[config.mk]
export PLATFORM = ihp-sg13g2
export DESIGN_NAME = cmp_result_tracker
export DESIGN_NICKNAME = d
export VERILOG_FILES = /design/src/rtl/cmp_result_tracker.sv
export SDC_FILE = /design/constraint.sdc
export NUM_CORES = 1
export LEC_CHECK = 0
export ABC_AREA = 1
export BUFFER_PORTS_ARGS = -buffer_cell sg13g2_buf_2
export CORE_MARGIN = 30
export CORE_UTILIZATION = 51
export CTS_CLUSTER_SIZE = 6
export DETAILED_ROUTE_END_ITERATION = 8
export HOLD_SLACK_MARGIN = 0.08
export PLACE_DENSITY_LB_ADDON = 0.15
export SLEW_MARGIN = 20
export SYNTH_ARGS = -nofsm -noshare
export SYNTH_HDL_FRONTEND = slang
export SYNTH_SLANG_ARGS = --single-unit
[constraint.sdc]
create_clock -name clk -period 1 [get_ports clk]
set_input_delay 0.2 -clock clk [delete_from_list [all_inputs] [get_ports clk]]
set_output_delay 0.2 -clock clk [all_outputs]
set_load 0.03 [all_outputs]
[src/rtl/cmp_result_tracker.sv]
// Purpose: tracks the outcomes of a magnitude comparator (lt/eq/gt flags).
//   It keeps a saturating count of each legal outcome and of illegal flag
//   combinations, remembers the last legal result, and runs a small FSM.
//   The FSM locks after LOCK_N consecutive equal samples and latches ERROR
//   on any illegal sample.
// Ports:
//   clk, rst_n                 clock, asynchronous active-low reset
//   in_valid                   comparator flags are valid this cycle
//   a_lt_b, a_eq_b, a_gt_b     comparator flags (legal when exactly one is set)
//   clr                        synchronous clear, wins over a same-cycle sample
//   lt_cnt/eq_cnt/gt_cnt       saturating counts of legal outcomes
//   err_cnt                    saturating count of illegal samples
//   last_res                   last legal result: 00 none, 01 lt, 10 eq, 11 gt
//   state                      00 IDLE, 01 TRACK, 10 LOCKED, 11 ERROR
//   lock, err_flag             registered state decodes for LOCKED / ERROR
module cmp_result_tracker #(
  parameter int unsigned CNT_W  = 8,
  parameter int unsigned LOCK_N = 4
) (
  input  logic             clk,
  input  logic             rst_n,
  input  logic             in_valid,
  input  logic             a_lt_b,
  input  logic             a_eq_b,
  input  logic             a_gt_b,
  input  logic             clr,
  output logic [CNT_W-1:0] lt_cnt,
  output logic [CNT_W-1:0] eq_cnt,
  output logic [CNT_W-1:0] gt_cnt,
  output logic [CNT_W-1:0] err_cnt,
  output logic [1:0]       last_res,
  output logic [1:0]       state,
  output logic             lock,
  output logic             err_flag
);

  typedef enum logic [1:0] {
    S_IDLE   = 2'b00,
    S_TRACK  = 2'b01,
    S_LOCKED = 2'b10,
    S_ERROR  = 2'b11
  } state_t;

  localparam logic [CNT_W-1:0] CNT_MAX = {CNT_W{1'b1}};
  localparam logic [CNT_W-1:0] LOCK_V  = CNT_W'(LOCK_N);
  localparam logic [CNT_W-1:0] ONE     = CNT_W'(1);

  localparam logic [1:0] RES_NONE = 2'b00;
  localparam logic [1:0] RES_LT   = 2'b01;
  localparam logic [1:0] RES_EQ   = 2'b10;
  localparam logic [1:0] RES_GT   = 2'b11;

  logic [CNT_W-1:0] r_lt_cnt, r_eq_cnt, r_gt_cnt, r_err_cnt, r_streak;
  logic [1:0]       r_last_res;
  state_t           r_state;
  logic             r_lock, r_err_flag;

  logic [2:0] w_flags;
  logic       w_legal;
  logic       w_lock_hit;

  // Flag decode: a legal sample is strictly one-hot.
  assign w_flags    = {a_lt_b, a_eq_b, a_gt_b};
  assign w_legal    = (w_flags == 3'b100) || (w_flags == 3'b010) || (w_flags == 3'b001);
  // True when one more eq reaches LOCK_N (or the streak is already saturated there).
  assign w_lock_hit = (r_streak >= (LOCK_V - ONE));

  // Counters, last result, streak and FSM with registered state decodes.
  always_ff @(posedge clk or negedge rst_n) begin
    if (!rst_n) begin
      r_lt_cnt   <= '0;
      r_eq_cnt   <= '0;
      r_gt_cnt   <= '0;
      r_err_cnt  <= '0;
      r_streak   <= '0;
      r_last_res <= RES_NONE;
      r_state    <= S_IDLE;
      r_lock     <= 1'b0;
      r_err_flag <= 1'b0;
    end else if (clr) begin
      r_lt_cnt   <= '0;
      r_eq_cnt   <= '0;
      r_gt_cnt   <= '0;
      r_err_cnt  <= '0;
      r_streak   <= '0;
      r_last_res <= RES_NONE;
      r_state    <= S_IDLE;
      r_lock     <= 1'b0;
      r_err_flag <= 1'b0;
    end else if (in_valid) begin
      if (w_legal) begin
        if (a_lt_b) begin
          r_last_res <= RES_LT;
          if (r_lt_cnt != CNT_MAX) r_lt_cnt <= r_lt_cnt + ONE;
        end else if (a_eq_b) begin
          r_last_res <= RES_EQ;
          if (r_eq_cnt != CNT_MAX) r_eq_cnt <= r_eq_cnt + ONE;
        end else begin
          r_last_res <= RES_GT;
          if (r_gt_cnt != CNT_MAX) r_gt_cnt <= r_gt_cnt + ONE;
        end

        case (r_state)
          // ERROR is sticky; legal samples only update counters and last_res.
          S_ERROR: r_streak <= '0;
          default: begin
            if (a_eq_b) begin
              if (r_streak != LOCK_V) r_streak <= r_streak + ONE;
              if (w_lock_hit) begin
                r_state <= S_LOCKED;
                r_lock  <= 1'b1;
              end else begin
                r_state <= S_TRACK;
                r_lock  <= 1'b0;
              end
            end else begin
              r_streak <= '0;
              r_state  <= S_TRACK;
              r_lock   <= 1'b0;
            end
          end
        endcase
      end else begin
        if (r_err_cnt != CNT_MAX) r_err_cnt <= r_err_cnt + ONE;
        r_streak   <= '0;
        r_state    <= S_ERROR;
        r_lock     <= 1'b0;
        r_err_flag <= 1'b1;
      end
    end
  end

  assign lt_cnt   = r_lt_cnt;
  assign eq_cnt   = r_eq_cnt;
  assign gt_cnt   = r_gt_cnt;
  assign err_cnt  = r_err_cnt;
  assign last_res = r_last_res;
  assign state    = r_state;
  assign lock     = r_lock;
  assign err_flag = r_err_flag;

endmodule

[ihp-sg13g2_excerpts/config.mk]
# From ihp-sg13g2/config.mk (excerpt)
# The design's config.mk overrides what is set with ?=.
export DONT_USE_CELLS += \
sg13g2_lgcp_1 \
sg13g2_sighold \
sg13g2_slgcp_1 \
sg13g2_dfrbp_2
export CORE_MARGIN ?= 17.5
export PLACE_DENSITY ?= 0.65
export MIN_ROUTING_LAYER    ?= Metal2
export MAX_ROUTING_LAYER    ?= Metal5
[ihp-sg13g2_excerpts/tech.lef]
# From ihp-sg13g2/lef/sg13g2_tech.lef (excerpt)
LAYER Metal2
  TYPE ROUTING ;
  DIRECTION VERTICAL ;
  PITCH 0.48 ;
  WIDTH 0.20 ;
END Metal2
LAYER Metal3
  TYPE ROUTING ;
  DIRECTION HORIZONTAL ;
  PITCH 0.42 ;
  WIDTH 0.20 ;
END Metal3
LAYER Metal4
  TYPE ROUTING ;
  DIRECTION VERTICAL ;
  PITCH 0.48 ;
  WIDTH 0.20 ;
END Metal4
LAYER Metal5
  TYPE ROUTING ;
  DIRECTION HORIZONTAL ;
  PITCH 0.42 ;
  WIDTH 0.20 ;
END Metal5
# From ihp-sg13g2/lef/sg13g2_stdcell.lef (excerpt)
SITE CoreSite
  CLASS CORE ;
  SIZE 0.48 BY 3.78 ;
END CoreSite
[ihp-sg13g2_excerpts/setRC.tcl]
# From ihp-sg13g2/setRC.tcl (excerpt)
# kohm/um and pF/um, for estimates until the routed wires are extracted.
set_layer_rc -layer Metal2 -resistance 2.53519E-03 -capacitance 1.69121E-04
set_layer_rc -layer Metal3 -resistance 1.54329E-03 -capacitance 1.82832E-04
set_layer_rc -layer Metal4 -resistance 6.31424E-04 -capacitance 1.66454E-04
set_layer_rc -layer Metal5 -resistance 6.84051E-04 -capacitance 8.57431E-05
set_wire_rc -signal -resistance 2.07259E-03 -capacitance 1.73072E-04
set_wire_rc -clock -resistance 2.48603E-03 -capacitance 1.44812E-04
[ihp-sg13g2_excerpts/cells.lib]
/* An excerpt, not the whole library; the values are those that the flow read. Cells: for some kinds
   of gate, the type with the most instances after synthesis (run 1). Some cells of the worst setup
   path after layout (run 1) are included. Delay tables are given for some arcs of that path, cut to
   the rows and columns near its slews and loads. Of an arc's conditions, only those that set its
   delay on the path are kept. The other tables are samples, cut to their first index points.
   Everything else is left out. */
/* ihp-sg13g2/lib/sg13g2_stdcell_typ_1p20V_25C.lib */
library (sg13g2_stdcell_typ_1p20V_25C) {
  delay_model : table_lookup;
  capacitive_load_unit (1,pf);
  leakage_power_unit : "1pW";
  time_unit : "1ns";
  voltage_unit : "1V";
  nom_temperature : 25;
  nom_voltage : 1.2;
  operating_conditions (sg13g2_stdcell_typ_1p20V_25C) {
    process : 1;
    temperature : 25;
    voltage : 1.2;
  }
  lu_table_template (TIMING_DELAY_7x7ds1) {
    variable_1 : input_net_transition;
    variable_2 : total_output_net_capacitance;
  }
  power_lut_template (passive_POWER_7x1ds1) {
    variable_1 : input_transition_time;
  }
  cell (sg13g2_buf_2) {
    area : 9.072;
    pin (X) {
      direction : "output";
      function : "A";
      max_capacitance : 0.6;
      timing () {
        related_pin : "A";
        timing_sense : positive_unate;
        timing_type : combinational;
        cell_rise (TIMING_DELAY_7x7ds1) {
          index_1 ("0.0186, 0.0966");
          index_2 ("0.001, 0.0468, 0.078");
          values ( \
            "0.0560683, 0.126202, 0.169967", \
            "0.0935084, 0.164723, 0.20844" \
          );
        }
      }
    }
    pin (A) {
      direction : "input";
      capacitance : 0.00261926;
    }
  }
  cell (sg13g2_dfrbpq_1) {
    area : 48.9888;
    cell_leakage_power : 510.516;
    pin (Q) {
      direction : "output";
      function : "IQ";
      max_capacitance : 0.3;
    }
    pin (CLK) {
      direction : "input";
      capacitance : 0.00276968;
      internal_power () {
        rise_power (passive_POWER_7x1ds1) {
          index_1 ("0.0186, 0.0966, 0.174");
          values ( \
            "0.0110468, 0.0106605, 0.0106869" \
          );
        }
      }
    }
    pin (D) {
      direction : "input";
      capacitance : 0.00141962;
    }
    pin (RESET_B) {
      direction : "input";
      capacitance : 0.00508666;
    }
    ff (IQ,IQN) {
      clear : "RESET_B'";
      clocked_on : "CLK";
      next_state : "D";
    }
  }
  cell (sg13g2_dfrbpq_2) {
    area : 50.8032;
    pin (Q) {
      direction : "output";
      function : "IQ";
      max_capacitance : 0.6;
      timing () {
        related_pin : "CLK";
        timing_sense : non_unate;
        timing_type : rising_edge;
        cell_rise (TIMING_DELAY_7x7ds1) {
          index_1 ("0.0186, 0.0966, 0.174");
          index_2 ("0.001, 0.0468");
          values ( \
            "0.167479, 0.239245", \
            "0.205028, 0.276785", \
            "0.230715, 0.302456" \
          );
        }
      }
    }
    pin (CLK) {
      direction : "input";
      capacitance : 0.00277906;
    }
    pin (D) {
      direction : "input";
      capacitance : 0.00142328;
    }
    pin (RESET_B) {
      direction : "input";
      capacitance : 0.00513072;
    }
    ff (IQ,IQN) {
      clear : "RESET_B'";
      clocked_on : "CLK";
      next_state : "D";
    }
  }
  cell (sg13g2_inv_1) {
    area : 5.4432;
    cell_leakage_power : 63.0032;
    pin (Y) {
      direction : "output";
      function : "!(A)";
      max_capacitance : 0.3;
    }
    pin (A) {
      direction : "input";
      capacitance : 0.00286745;
    }
  }
  cell (sg13g2_nand2_1) {
    area : 7.2576;
    cell_leakage_power : 81.2456;
    pin (Y) {
      direction : "output";
      function : "!(A*B)";
      max_capacitance : 0.3;
      timing () {
        related_pin : "A";
        timing_sense : negative_unate;
        timing_type : combinational;
        cell_fall (TIMING_DELAY_7x7ds1) {
          index_1 ("0.0186, 0.0966");
          index_2 ("0.001, 0.0234");
          values ( \
            "0.0301493, 0.124142", \
            "0.0529312, 0.165599" \
          );
        }
      }
    }
    pin (A) {
      direction : "input";
      capacitance : 0.00288593;
    }
    pin (B) {
      direction : "input";
      capacitance : 0.00297812;
    }
  }
  cell (sg13g2_nand2_2) {
    area : 10.8864;
    pin (Y) {
      direction : "output";
      function : "!(A*B)";
      max_capacitance : 0.6;
      timing () {
        related_pin : "A";
        timing_sense : negative_unate;
        timing_type : combinational;
        cell_rise (TIMING_DELAY_7x7ds1) {
          index_1 ("0.0186, 0.0966");
          index_2 ("0.001, 0.0468, 0.078");
          values ( \
            "0.0204448, 0.0866931, 0.130066", \
            "0.0389719, 0.129352, 0.17423" \
          );
        }
      }
    }
    pin (A) {
      direction : "input";
      capacitance : 0.00559162;
    }
    pin (B) {
      direction : "input";
      capacitance : 0.00571313;
    }
  }
  cell (sg13g2_nor2_1) {
    area : 7.2576;
    cell_leakage_power : 82.9235;
    pin (Y) {
      direction : "output";
      function : "!(A+B)";
      max_capacitance : 0.3;
    }
    pin (A) {
      direction : "input";
      capacitance : 0.00304068;
    }
    pin (B) {
      direction : "input";
      capacitance : 0.00291906;
    }
  }
  cell (sg13g2_nor2_2) {
    area : 10.8864;
    pin (Y) {
      direction : "output";
      function : "!(A+B)";
      max_capacitance : 0.3;
      timing () {
        related_pin : "B";
        timing_sense : negative_unate;
        timing_type : combinational;
        cell_rise (TIMING_DELAY_7x7ds1) {
          index_1 ("0.0186, 0.0966, 0.174, 0.3294");
          index_2 ("0.001, 0.0234");
          values ( \
            "0.0310609, 0.0993172", \
            "0.0515849, 0.133242", \
            "0.062146, 0.161613", \
            "0.0767924, 0.204997" \
          );
        }
      }
    }
    pin (A) {
      direction : "input";
      capacitance : 0.00580332;
    }
    pin (B) {
      direction : "input";
      capacitance : 0.00560432;
    }
  }
  cell (sg13g2_o21ai_1) {
    area : 9.072;
    pin (Y) {
      direction : "output";
      function : "!((A1+A2)*B1)";
      max_capacitance : 0.3;
      timing () {
        related_pin : "B1";
        timing_sense : negative_unate;
        timing_type : combinational;
        when : "(!A1 * A2)";
        cell_rise (TIMING_DELAY_7x7ds1) {
          index_1 ("0.0186, 0.0966, 0.174");
          index_2 ("0.001, 0.0234");
          values ( \
            "0.0262113, 0.103863", \
            "0.049992, 0.147256", \
            "0.0625123, 0.18345" \
          );
        }
      }
    }
    pin (A1) {
      direction : "input";
      capacitance : 0.00337155;
    }
    pin (A2) {
      direction : "input";
      capacitance : 0.0033406;
    }
    pin (B1) {
      direction : "input";
      capacitance : 0.00320963;
    }
  }
}
Yosys cells after proc, flatten, opt, wreduce, memory -nomap -nowiden
Index checks and enable logic that the tools add are counted.
Word-level totals
  register bits: 46
  input port bits: 7
Operators by class
  add/subtract/negate cells: 5
  order comparisons: 1
  eq/ne operators: 14
  multiplexer cells: 47
  reduce and logical (&&, ||, !) cells: 18
Operators with widths (number)
  2-to-1 mux 8 bit: 27
  adder 8 x 1 -> 8 bit, second input constant: 5
  inequality test 8 bit, second input constant: 4
  2-to-1 mux 2 bit: 10
  nonzero test 2 bit: 8
  2-to-1 mux 1 bit: 10
  AND reduction 5 bit: 2
  greater-or-equal comparator 8 x 2 -> 1 bit, second input constant: 1
  inequality test 8 x 3 -> 1 bit, second input constant: 1
  AND reduction 2 bit: 4
  inequality test 5 x 3 -> 1 bit, second input constant: 1
  inequality test 2 x 1 -> 1 bit, second input constant: 2
  AND reduction 4 bit: 1
  equality test 3 x 1 -> 1 bit, second input constant: 1
  equality test 3 x 2 -> 1 bit, second input constant: 1
  equality test 3 bit, second input constant: 1
  inequality test 3 bit, second input constant: 1
  AND reduction 3 bit: 1
  equality test 2 bit, second input constant: 1
  logical OR 1 bit: 2
  inequality test 2 bit, second input constant: 1

Longest topological paths before layout
Gate-level depths: netlist (run 1).
  word-level depth: 7
  mapped depth: 10
  gate-level depth less buffers: 9

Worst setup path after synthesis (run 1)
OpenSTA, ideal clock, no wires.
  path kind: register to register
  start point: register r_lt_cnt[1], in the netlist lt_cnt[1]
  end point: register r_lt_cnt[1], in the netlist lt_cnt[1]
  arrival time: 1100 ps
  data required time: 876 ps
  slack: -223 ps
  cell stages (with the launch flop): 9
  path buffers: 1
  period minus slack after synthesis: 1223 ps
  cell sequence: dfrbpq_1 nand3_1 nor2_2 nand3_1 nor2_2 a22oi_1 buf_4 nor2_1 a21oi_1
On the way
  cells in the longest elaborated chain, start to end: 6
RTL lines
  from (decl): RTL line 53  | logic [CNT_W-1:0] r_lt_cnt, r_eq_cnt, r_gt_cnt, r_err_cnt, r_streak;
  from (signal assigned): RTL line 94  | if (r_lt_cnt != CNT_MAX) r_lt_cnt <= r_lt_cnt + ONE;
  adder 8 x 1 -> 8 bit: RTL line 94
  2-to-1 mux 8 bit: RTL line 94
  2-to-1 mux 8 bit: RTL line 92  | if (a_lt_b) begin
  2-to-1 mux 8 bit: RTL line 91  | if (w_legal) begin
  2-to-1 mux 8 bit: RTL line 90  | end else if (in_valid) begin
  2-to-1 mux 8 bit: RTL line 80  | end else if (clr) begin
Several ways; a longest one is shown, not always the timed one. The select of a mux whose other input is x is not followed.
A chain may end at the register's enable or synchronous reset.

Worst setup path after layout (run 1)
  start point: register r_eq_cnt[0], in the netlist eq_cnt[0]
  end point: register r_eq_cnt[0], in the netlist eq_cnt[0]
On the way
  cells in the longest elaborated chain, start to end: 7
RTL lines
  from (decl): RTL line 53
  from (signal assigned): RTL line 97  | if (r_eq_cnt != CNT_MAX) r_eq_cnt <= r_eq_cnt + ONE;
  adder 8 x 1 -> 8 bit: RTL line 97
  2-to-1 mux 8 bit: RTL line 97
  2-to-1 mux 8 bit: RTL line 95  | end else if (a_eq_b) begin
  2-to-1 mux 8 bit: RTL line 92
  2-to-1 mux 8 bit: RTL line 91
  2-to-1 mux 8 bit: RTL line 90
  2-to-1 mux 8 bit: RTL line 80
Several ways; a longest one is shown, not always the timed one. The select of a mux whose other input is x is not followed.

The excerpt's cells in the synthesized netlist (run 1)
Cells by type
  nand2_1: number 59, area of all instances 428.2 um2
  nor2_1: number 47, area of all instances 341.1 um2
  dfrbpq_1: number 46, area of all instances 2253.5 um2
  inv_1: number 27, area of all instances 147.0 um2
  o21ai_1: number 22, area of all instances 199.6 um2
  nand2_2: number 5, area of all instances 54.4 um2
  nor2_2: number 4, area of all instances 43.5 um2
  buf_2: number 2, area of all instances 18.1 um2
  types not in the excerpt (18): number 103, area of all instances 990.6 um2
  total: number 315, area of all instances 4476.1 um2

Cell delays on the worst setup path of the routed design (run 1)
With extracted wires. A load is pins plus wire; the timer also models wire resistance, so a delay can differ from the table's value at that load.
Launch
  path kind: register to register
  launch clock arrival: 0.2296 ns
Arcs
  dfrbpq_2: pins CLK -> Q, transitions rise -> rise, wire delay to the input 0.0000 ns, input slew 0.0454 ns, fanout 2, load capacitance 0.0082 pF, arc delay 0.1917 ns, output arrival 0.4213 ns
  nand4_1: pins D -> Y, transitions rise -> fall, wire delay to the input 0.0001 ns, input slew 0.0317 ns, fanout 2, load capacitance 0.0132 pF, arc delay 0.1847 ns, output arrival 0.6061 ns
  nor2_2: pins B -> Y, transitions fall -> rise, wire delay to the input 0.0002 ns, input slew 0.1742 ns, fanout 2, load capacitance 0.0113 pF, arc delay 0.1078 ns, output arrival 0.7141 ns
  nand2_2: pins A -> Y, transitions rise -> fall, wire delay to the input 0.0001 ns, input slew 0.0868 ns, fanout 2, load capacitance 0.0100 pF, arc delay 0.0694 ns, output arrival 0.7837 ns
  nor2_2: pins B -> Y, transitions fall -> rise, wire delay to the input 0.0001 ns, input slew 0.0516 ns, fanout 2, load capacitance 0.0088 pF, arc delay 0.0654 ns, output arrival 0.8492 ns
  nand3_1: pins A -> Y, transitions rise -> fall, wire delay to the input 0.0001 ns, input slew 0.0572 ns, fanout 1, load capacitance 0.0062 pF, arc delay 0.0896 ns, output arrival 0.9388 ns
  nand2_2: pins A -> Y, transitions fall -> rise, wire delay to the input 0.0000 ns, input slew 0.0784 ns, fanout 3, load capacitance 0.0196 pF, arc delay 0.0690 ns, output arrival 1.0078 ns
  buf_2: pins A -> X, transitions rise -> rise, wire delay to the input 0.0001 ns, input slew 0.0579 ns, fanout 4, load capacitance 0.0179 pF, arc delay 0.1009 ns, output arrival 1.1088 ns
  nand2_1: pins A -> Y, transitions rise -> fall, wire delay to the input 0.0002 ns, input slew 0.0475 ns, fanout 1, load capacitance 0.0048 pF, arc delay 0.0558 ns, output arrival 1.1648 ns
  o21ai_1: pins B1 -> Y, transitions fall -> rise, wire delay to the input 0.0000 ns, input slew 0.0465 ns, fanout 1, load capacitance 0.0016 pF, arc delay 0.0370 ns, output arrival 1.2018 ns
At the end point
  arrival time: 1.2018 ns
  data required time: 1.1090 ns
  slack: -0.0928 ns

==> results of run 1 <==
worst max path at each step:
stage / endpoint / slack [ns] / cells past startpoint
after floorplan: lt_cnt[1]$_DFFE_PN0P_ / -0.15 / 8
after global placement: gt_cnt[6]$_DFFE_PN0P_ / -0.12 / 10
after detailed placement: gt_cnt[6]$_DFFE_PN0P_ / -0.18 / 10
after CTS: eq_cnt[0]$_DFFE_PN0P_ / -0.08 / 9
after global routing: lt_cnt[6]$_DFFE_PN0P_ / -0.20 / 7
final: eq_cnt[0]$_DFFE_PN0P_ / -0.09 / 9
registers in the layout, summed over array words and instances (netlist names):
register,cells
err_flag,1
last_res,2
state,2
lock,1
err_cnt,8
gt_cnt,8
eq_cnt,8
r_streak,8
lt_cnt,8
kinds of logic (layout without fill, tap and decap cells):
kind of cell,count (synthesis),count (layout),synth area share (%)
AO/OA/AOI/OAI,47,47,9.647
XOR/XNOR,1,1,0.3243
buffers and inverters,36,195,5.351
flip-flops,46,46,50.34
multiplexers,1,1,0.4054
AND/OR/NAND/NOR,184,184,33.93
layout make-up:
type	count	area, um2	area share, %
clock buffers	14	166.9	2.732
clock inverters	2	10.89	0.1782
inverters	28	156.0	2.554
multi-input cells	233	2188	35.82
flip-flops and latches	46	2284	37.39
repair buffers	151	1303	21.32
worst reg2reg max path, delay by kind of cell (launching register included):
kind / cells / stage delay, ns
AOI/OAI and AO/OA: 1 / 0.04
and+or+nand+nor: 7 / 0.65
DFF: 1 / 0.19
buffers and inverters: 1 / 0.10
metrics by stage:
stage / std cells / TNS [ns] / instance area, um2 / worst slack, ns
2_1_floorplan: 315 / -2.725 / 4527 / -0.1496
3_3_place_gp: 439 / -3.269 / 5550 / -0.1235
3_5_place_dp: 439 / -4.376 / 5550 / -0.1791
4_1_cts: 472 / -1.420 / 5960 / -0.08076
5_1_grt: 474 / -4.820 / 6109 / -0.1979
6_report: 474 / -1.645 / 6109 / -0.09279
power by group:
group / internal, uW / switching (uW) / total (uW)
Sequential: 2650 / 46.1 / 2690
Clock: 393 / 422 / 815
Combinational: 259 / 405 / 664
cell usage in the layout (no fill, tap or decap), drive strengths merged:
cell type	count
a21o	1
a21oi	23
a22oi	1
and2	3
buf	165
dfrbpq	46
inv	30
mux2	1
nand2	64
nand2b	11
nand3	27
nand3b	2
nand4	4
nor2	51
nor2b	9
nor3	13
o21ai	22
xnor2	1
repair_timing:
action	in CTS	in global routing
pin swaps	15	26
setup buffers	17	4
resized for setup	25	35
hold buffers	0	0
setup endpoints to repair	31	40
layer usage:
layer | wire length [um] | global-route usage (%) | vias to the layer above
Metal1 | - | - | 1379
Metal2 | 5287 | 14.38 | 1082
Metal3 | 4000 | 8.432 | 40
Metal4 | 164 | 0.1144 | 0
Metal5 | 0 | 0 | -
==> flow_summary.toml, run 1 <==
[power]
power_density_mw_per_mm2 = 683.1
leakage_uw = 0.1781
total_power_uw = 4173
vdd_drop_max_uv = 7074

[timing]
drv_fanout = 0
fmax_mhz = 915.1
rsz0062_at_grt = "true"
max-slew-margin-rel_pct = 93.01
holdWs_ns = 0.2485
finalWorstSetupSlack_ns = -0.09279
finalCriticalPeriod_ns = 1.093
drv_slew = 0
finalHoldViolCount = 0
setup_viol = 29
fin_skew_ns = 0.005853
tightest_slew_ns = 0.1752
fin_crit_sh_pct = 109.3

[logic_synthesis]
syn_inst = 315
avgSynthCellArea_um2 = 14.21
yosysMostFrequentCell = "nand2_1"
synth_area_mm2 = 0.004476
ys_seq_area_share_pct = 50.34
ys.flop_type = "dfrbpq_1"
yosysTopAreaCell = "dfrbpq_1"
yosys_warnings = 1
netlist_top_cells_area = "dfrbpq_1 (50%), nand2_1 (9.6%), nor2_1 (7.6%), nand3_1 (5.5%), a21oi_1 (4.7%)"
synth_cell_types = 26
syn_nets = 322
synth_top_area_share_pct = 50.34
ys_ff_latch = 46
synth_common_cells = "nand2_1 (59), nor2_1 (47), dfrbpq_1 (46), inv_1 (27), nand3_1 (27)"

[worst_setup_path]
slowest_stage = "dfrbpq_2"
crit_buf_inv = 1
crit_chain = "nand4_1 -> nor2_2 -> nand2_2 -> nor2_2 -> nand3_1 -> nand2_2 -> buf_2 -> nand2_1 -> o21ai_1"
cpLargestDelayFamily = "simple AND/OR/NAND/NOR gates"
critPathKind = "reg -> reg"
crit_path_max_fanout = 4
crit_required_ns = 1.11
start_kind = "register"
crit_start = "eq_cnt[0]$_DFFE_PN0P_"
regToRegSetupSlack_ns = -0.09
critPathArrivalTime_ns = 1.20
ff2ff_path_depth = 9
rr_endpoint = "eq_cnt[0]$_DFFE_PN0P_"
max_stage_delay_ns = 0.19
endpoint_kind = "register"
regToRegStartpoint = "eq_cnt[0]$_DFFE_PN0P_"

[drt]
wire_per_inst_um = 19.94
dr.pass1.iters = 4
drt_iter0_drc = 142
routed-via-count = 2501
postRouteAntennaNets = 0
routed_wl_um = 9452
drc = 0
avgViaCountPerCell = 5.276

[global_routing]
overflow = 0
gr-usage-all-layers_pct = 5.559
grt_pass1_wl_um = 15250
first_global_vias = 2571
grt_max_degree = 9
antenna_found_initial = 0

[cts]
cts_tree = "done"
clk_path_buf_depth = 2
h-tree-depth = 3
cts_made_buffers = 9
cts_root_buf = "buf_4"
clk-insertion-delay-late_ns = 0.23
path_clk_slew_ns = 0.05
clock_sinks = 46

[layout]
fillCellCount = 423
num_antenna_cells = 0
final_core_util_pct = 72.32
syn2layout_area_growth_pct = 36.48
drive_gt1_share_pct = 33.33
layout.nets = 476

[floorplanning]
die_y_um = 153.7
dieArea_mm2 = 0.02362
tap-cell-count = 0
num_rows = 24
core_area_mm2 = 0.008448
io_pins = 45
initial_core_util_pct = 52.99
fp.dieW_um = 153.7

[min_path]
hold_path_class = "in -> async"

[placement]
post-dp-hpwl_um = 7090
place.gp.congestion = 0.5072
port_buffers = 44

[outcome]
violations = "setup timing"
status = "finished, violations left"

[run]
max-cap-violations = 0
No activity file was read; power rests on OpenSTA's default activity.
==> run 2: changes to the inputs <==
--- a/config.mk
+++ b/config.mk
@@ -8,7 +8,7 @@
 export ABC_AREA = 1
 export BUFFER_PORTS_ARGS = -buffer_cell sg13g2_buf_2
 export CORE_MARGIN = 30
-export CORE_UTILIZATION = 51
+export CORE_UTILIZATION = 56
 export CTS_CLUSTER_SIZE = 6
 export DETAILED_ROUTE_END_ITERATION = 8
 export HOLD_SLACK_MARGIN = 0.08
==> constraint.sdc (replaced) <==
create_clock -name clk -period 1.03 [get_ports clk]
set_input_delay 0.206 -clock clk [delete_from_list [all_inputs] [get_ports clk]]
set_output_delay 0.206 -clock clk [all_outputs]
set_load 0.03 [all_outputs]
==> flow_summary.toml, run 2 (synthesis gave the netlist of run 1 again) <==
[outcome]
status = "finished, violations left"
violations = "setup timing"

[floorplanning]
fp.dieW_um = 149.4
die_y_um = 149.4
core_area_mm2 = 0.007720
io_pins = 45
dieArea_mm2 = 0.02232
initial_core_util_pct = 57.98
tap-cell-count = 0
num_rows = 23

[timing]
fmax_mhz = 923.9
setup_viol = 28
holdWs_ns = 0.1995
finalHoldViolCount = 0
drv_slew = 0
fin_skew_ns = 0.006446
rsz0062_at_grt = "true"
finalCriticalPeriod_ns = 1.082
fin_crit_sh_pct = 105.1
max-slew-margin-rel_pct = 91.29
tightest_slew_ns = 0.2184
drv_fanout = 0
finalWorstSetupSlack_ns = -0.05235

[global_routing]
first_global_vias = 2543
grt_max_degree = 9
gr-usage-all-layers_pct = 5.788
overflow = 0
antenna_found_initial = 0
grt_pass1_wl_um = 14860

[placement]
place_inst = 432
dp_slack_ns = -0.1346
place.gp.congestion = 0.5084
port_buffers = 44
post-dp-hpwl_um = 7161

[layout]
syn2layout_area_growth_pct = 34.41
num_antenna_cells = 0
layout.cells.most_common = "buf_1"
drive_gt1_share_pct = 30.77
layout_common_cells = "buf_1 (83), buf_2 (59), nand2_1 (43), nor2_1 (34), dfrbpq_1 (29)"
fillCellCount = 329
multi_input_area_mm2 = 0.002136
layout.nets = 470
regArea_mm2 = 0.002284
stdcell_count = 468

[cts]
path_clk_slew_ns = 0.04
clock_sinks = 46
clk-insertion-delay-late_ns = 0.23
clk_path_buf_depth = 2
h-tree-depth = 3
cts_root_buf = "buf_4"
cts_tree = "done"
cts_made_buffers = 9
hold_buffers = 0

[worst_setup_path]
max_stage_delay_ns = 0.19
critPathKind = "reg -> reg"
crit_chain = "nand3_1 -> nor2_2 -> nand2_2 -> buf_1 -> buf_1 -> buf_1 -> buf_1 -> buf_1 -> nor2_2 -> nor2_2 -> nor2_2"
crit_required_ns = 1.14
start_kind = "register"
slowest_stage = "dfrbpq_2"
endpoint_kind = "register"
crit_path_max_fanout = 2
critPathMostFrequentCell = "buf_1"
critPathArrivalTime_ns = 1.19

[power]
vdd_drop_max_uv = 7353
power_density_mw_per_mm2 = 675.1
leakage_uw = 0.1480

[drt]
avgViaCountPerCell = 5.353
dr.pass1.iters = 4
routed-via-count = 2505
drc = 0
postRouteAntennaNets = 0
wire_per_inst_um = 21.10
routed_wl_um = 9873
drt_iter0_drc = 213

[min_path]
hold_path_class = "in -> async"

[run]
max-cap-violations = 0
run 2: path summary, 6_finish.rpt:
path,end,startpoint,slack [ns],depth (start not counted)
hold / removal,err_cnt[4]$_DFFE_PN0P_,rst_n,0.20,1
min in group clk,lt_cnt[7]$_DFFE_PN0P_,clr,0.25,3
setup reg to reg,err_cnt[5]$_DFFE_PN0P_,err_cnt[0]$_DFFE_PN0P_,-0.05,11
hold reg to reg,r_streak[3]$_DFFE_PN0P_,r_streak[3]$_DFFE_PN0P_,0.30,2
max in group asynchronous,gt_cnt[7]$_DFFE_PN0P_,rst_n,0.50,3
setup / recovery,err_cnt[5]$_DFFE_PN0P_,err_cnt[0]$_DFFE_PN0P_,-0.05,11
run 2: layout make-up:
class | count | share of cell area (%)
multi-input cells | 233 | 35.49
clock buffers | 14 | 2.774
clock inverters | 2 | 0.1809
flip-flops and latches | 46 | 37.97
inverters | 28 | 2.593
repair buffers | 145 | 20.99
run 2: what timing repair did:
item,4_1_cts,5_1_grt
pin swaps,13,15
setup buffers,9,13
endpoints found under the hold margin,0,0
resized for setup,15,34
setup endpoints to repair,19,38
run 2: per-layer routing:
metal | track usage [%] | wire length (um) | vias up
Metal1 | - | - | 1364
Metal2 | 15.15 | 5736 | 1100
Metal3 | 8.671 | 3909 | 41
Metal4 | 0.06125 | 228 | 0
Metal5 | 0 | 0 | -
run 2: metrics by stage:
stage | util [%] | setup TNS (ns) | power (uW) | instance area, um2
6_report | 77.93 | -0.6456 | 4062 | 6017
4_1_cts | 75.14 | -0.2015 | 4041 | 5801
3_5_place_dp | 71.19 | -3.507 | 3245 | 5496
3_3_place_gp | 71.19 | -2.344 | 3230 | 5496
5_1_grt | 77.93 | -3.352 | 4197 | 6017
2_1_floorplan | - | -1.885 | 2982 | 4525
run 2: worst max-delay path: cells and delay by family, from the launching register on:
family | cells | cell delay (ns)
buffers and inverters | 5 | 0.35
and+or+nand+nor | 6 | 0.42
DFF | 1 | 0.19
run 2: power breakdown:
part | switching, uW | internal, uW | total (uW)
clock network | 404 | 382 | 786
logic | 403 | 253 | 656
registers | 47.5 | 2570 | 2620
total | 855 | 3210 | 4060
==> run 3: changes to the inputs <==
--- a/config.mk
+++ b/config.mk
@@ -8,7 +8,7 @@
 export ABC_AREA = 1
 export BUFFER_PORTS_ARGS = -buffer_cell sg13g2_buf_2
 export CORE_MARGIN = 30
-export CORE_UTILIZATION = 56
+export CORE_UTILIZATION = 55
 export CTS_CLUSTER_SIZE = 6
 export DETAILED_ROUTE_END_ITERATION = 8
 export HOLD_SLACK_MARGIN = 0.08
==> flow_summary.toml, run 3 (synthesis gave the netlist of run 1 again) <==
[placement]
place.gp.congestion = 0.4990
post-dp-hpwl_um = 7243
dp_slack_ns = -0.1479
port_buffers = 44

[drt]
routed_wl_um = 9319
drc = 0
postRouteAntennaNets = 0
dr.pass1.iters = 4
wire_per_inst_um = 20.26
avgViaCountPerCell = 5.289
drt_iter0_drc = 134
routed-via-count = 2433

[worst_setup_path]
crit_required_ns = 1.13
start_kind = "register"
rr_endpoint = "eq_cnt[2]$_DFFE_PN0P_"
regToRegStartpoint = "eq_cnt[0]$_DFFE_PN0P_"
critPathArrivalTime_ns = 1.25
crit_path_max_fanout = 8
regToRegSetupSlack_ns = -0.12
endpoint_kind = "register"
critPathKind = "reg -> reg"
ff2ff_path_depth = 9

[layout]
fillCellCount = 340
syn2layout_area_growth_pct = 34.62
num_antenna_cells = 0
drive_gt1_share_pct = 31.09
layout.cells.most_common = "buf_1"
layout.nets = 463
layout_common_cells = "buf_1 (74), buf_2 (56), nand2_1 (38), nor2_1 (37), dfrbpq_1 (32)"
final_core_util_pct = 77.21

[global_routing]
grt_pass1_wl_um = 14290
antenna_found_initial = 0
overflow = 0
first_global_vias = 2447
grt_max_degree = 9
gr-usage-all-layers_pct = 5.591

[floorplanning]
io_pins = 45
core_area_mm2 = 0.007804
num_rows = 23
initial_core_util_pct = 57.36
die_y_um = 150.2
tap-cell-count = 0
dieArea_mm2 = 0.02256
fp.dieW_um = 150.2

[cts]
cts_tree = "done"
path_clk_slew_ns = 0.05
h-tree-depth = 3
clk-insertion-delay-late_ns = 0.23
cts_made_buffers = 9
hold_buffers = 0
clock_sinks = 46
clk_path_buf_depth = 2
cts_root_buf = "buf_4"

[power]
p_sw_share_pct = 20.56
seq_power_share_pct = 64.7
power_switching_uw = 830.7
internal_power_uw = 3210
power_density_mw_per_mm2 = 670.6
p_comb_share_pct = 16.6
vdd_drop_max_uv = 7942
power_frac_clock_pct = 18.7
leakage_uw = 0.1512
total_power_uw = 4041

[timing]
fmax_mhz = 868.2
fin_crit_sh_pct = 111.8
tightest_slew_ns = 0.1940
finalWorstSetupSlack_ns = -0.1218
drv_slew = 0
finalCriticalPeriod_ns = 1.152
max-slew-margin-rel_pct = 92.26
fin_skew_ns = 0.002996
setup_viol = 22
drv_fanout = 0
rsz0062_at_grt = "true"
finalHoldViolCount = 0

[outcome]
status = "finished, violations left"
violations = "setup timing"

[run]
max-cap-violations = 0

[min_path]
hold_path_class = "in -> async"
run 3: cell types whose count changed in the layout (fill, tap and decap cells not counted), moves of 5 or more:
cell,delta
nand2_1,-5
buf_8,+5
nand2_2,+5
buf_1,-9
run 3: worst max path at each step:
stage                                startpoint                      to  slack (ns)  cells past startpoint
after detailed placement                 a_eq_b   gt_cnt[0]$_DFFE_PN0P_       -0.15                     10
final                     eq_cnt[0]$_DFFE_PN0P_   eq_cnt[2]$_DFFE_PN0P_       -0.12                      9
after global routing      eq_cnt[3]$_DFFE_PN0P_   eq_cnt[0]$_DFFE_PN0P_       -0.19                      9
after CTS                 eq_cnt[2]$_DFFE_PN0P_   eq_cnt[2]$_DFFE_PN0P_       -0.05                      9
after floorplan           lt_cnt[0]$_DFFE_PN0P_   lt_cnt[1]$_DFFE_PN0P_       -0.12                      8
after global placement                   a_lt_b  err_cnt[4]$_DFFE_PN0P_       -0.12                     10
run 3: what timing repair did:
| item | in CTS | in global routing |
|---|---|---|
| setup endpoints to repair | 25 | 35 |
| setup buffers | 9 | 6 |
| hold endpoints to repair | 0 | 0 |
| pin swaps | 8 | 16 |
| gates resized for setup | 14 | 29 |
run 3: critical path: stages (launching register included):
cell and delay, ns:
dfrbpq_2 0.19, nand4_1 0.18, nor2_2 0.13, nand2_2 0.08
nor2_2 0.08, nand3_1 0.09, nand2_2 0.09, buf_8 0.10
nand2_2 0.04, o21ai_1 0.04
run 3: final cells by class:
class | count | area (um2) | share of cell area (%)
Clock buffer | 13 | 159.7 | 2.650
Clock inverter | 2 | 10.89 | 0.1807
Inverter | 28 | 154.2 | 2.559
Multi-Input combinational cell | 233 | 2141 | 35.53
Sequential cell | 46 | 2279 | 37.82
Timing Repair Buffer | 138 | 1281 | 21.26
run 3: through the flow:
step	hold WS [ns]	std cells	instance area (um2)	setup TNS [ns]
after global routing	0.2408	460	6026	-3.818
after global placement	0.2886	432	5579	-2.669
after floorplan	0.2704	315	4525	-1.885
final	0.2591	460	6026	-1.352
after detailed placement	0.2869	432	5579	-4.143
after CTS	0.2524	456	5884	-0.4824
run 3: power groups by stage:
stage / Combinational [uW] / Clock (uW) / Sequential, uW
6_report: 669 / 756 / 2620
5_1_grt: 731 / 846 / 2620
4_1_cts: 649 / 788 / 2610
3_5_place_dp: 616 / 0 / 2650
3_3_place_gp: 601 / 0 / 2640
2_1_floorplan: 213 / 0 / 2770
run 3: layer usage:
layer | global-route usage, % | wire, um | part of all wire [%] | vias to the layer above
Metal1 | - | - | - | 1355
Metal2 | 14.23 | 5213 | 56 | 1041
Metal3 | 8.746 | 3990 | 43 | 37
Metal4 | 0 | 115 | 1.2 | 0
Metal5 | 0 | 0 | 0 | -
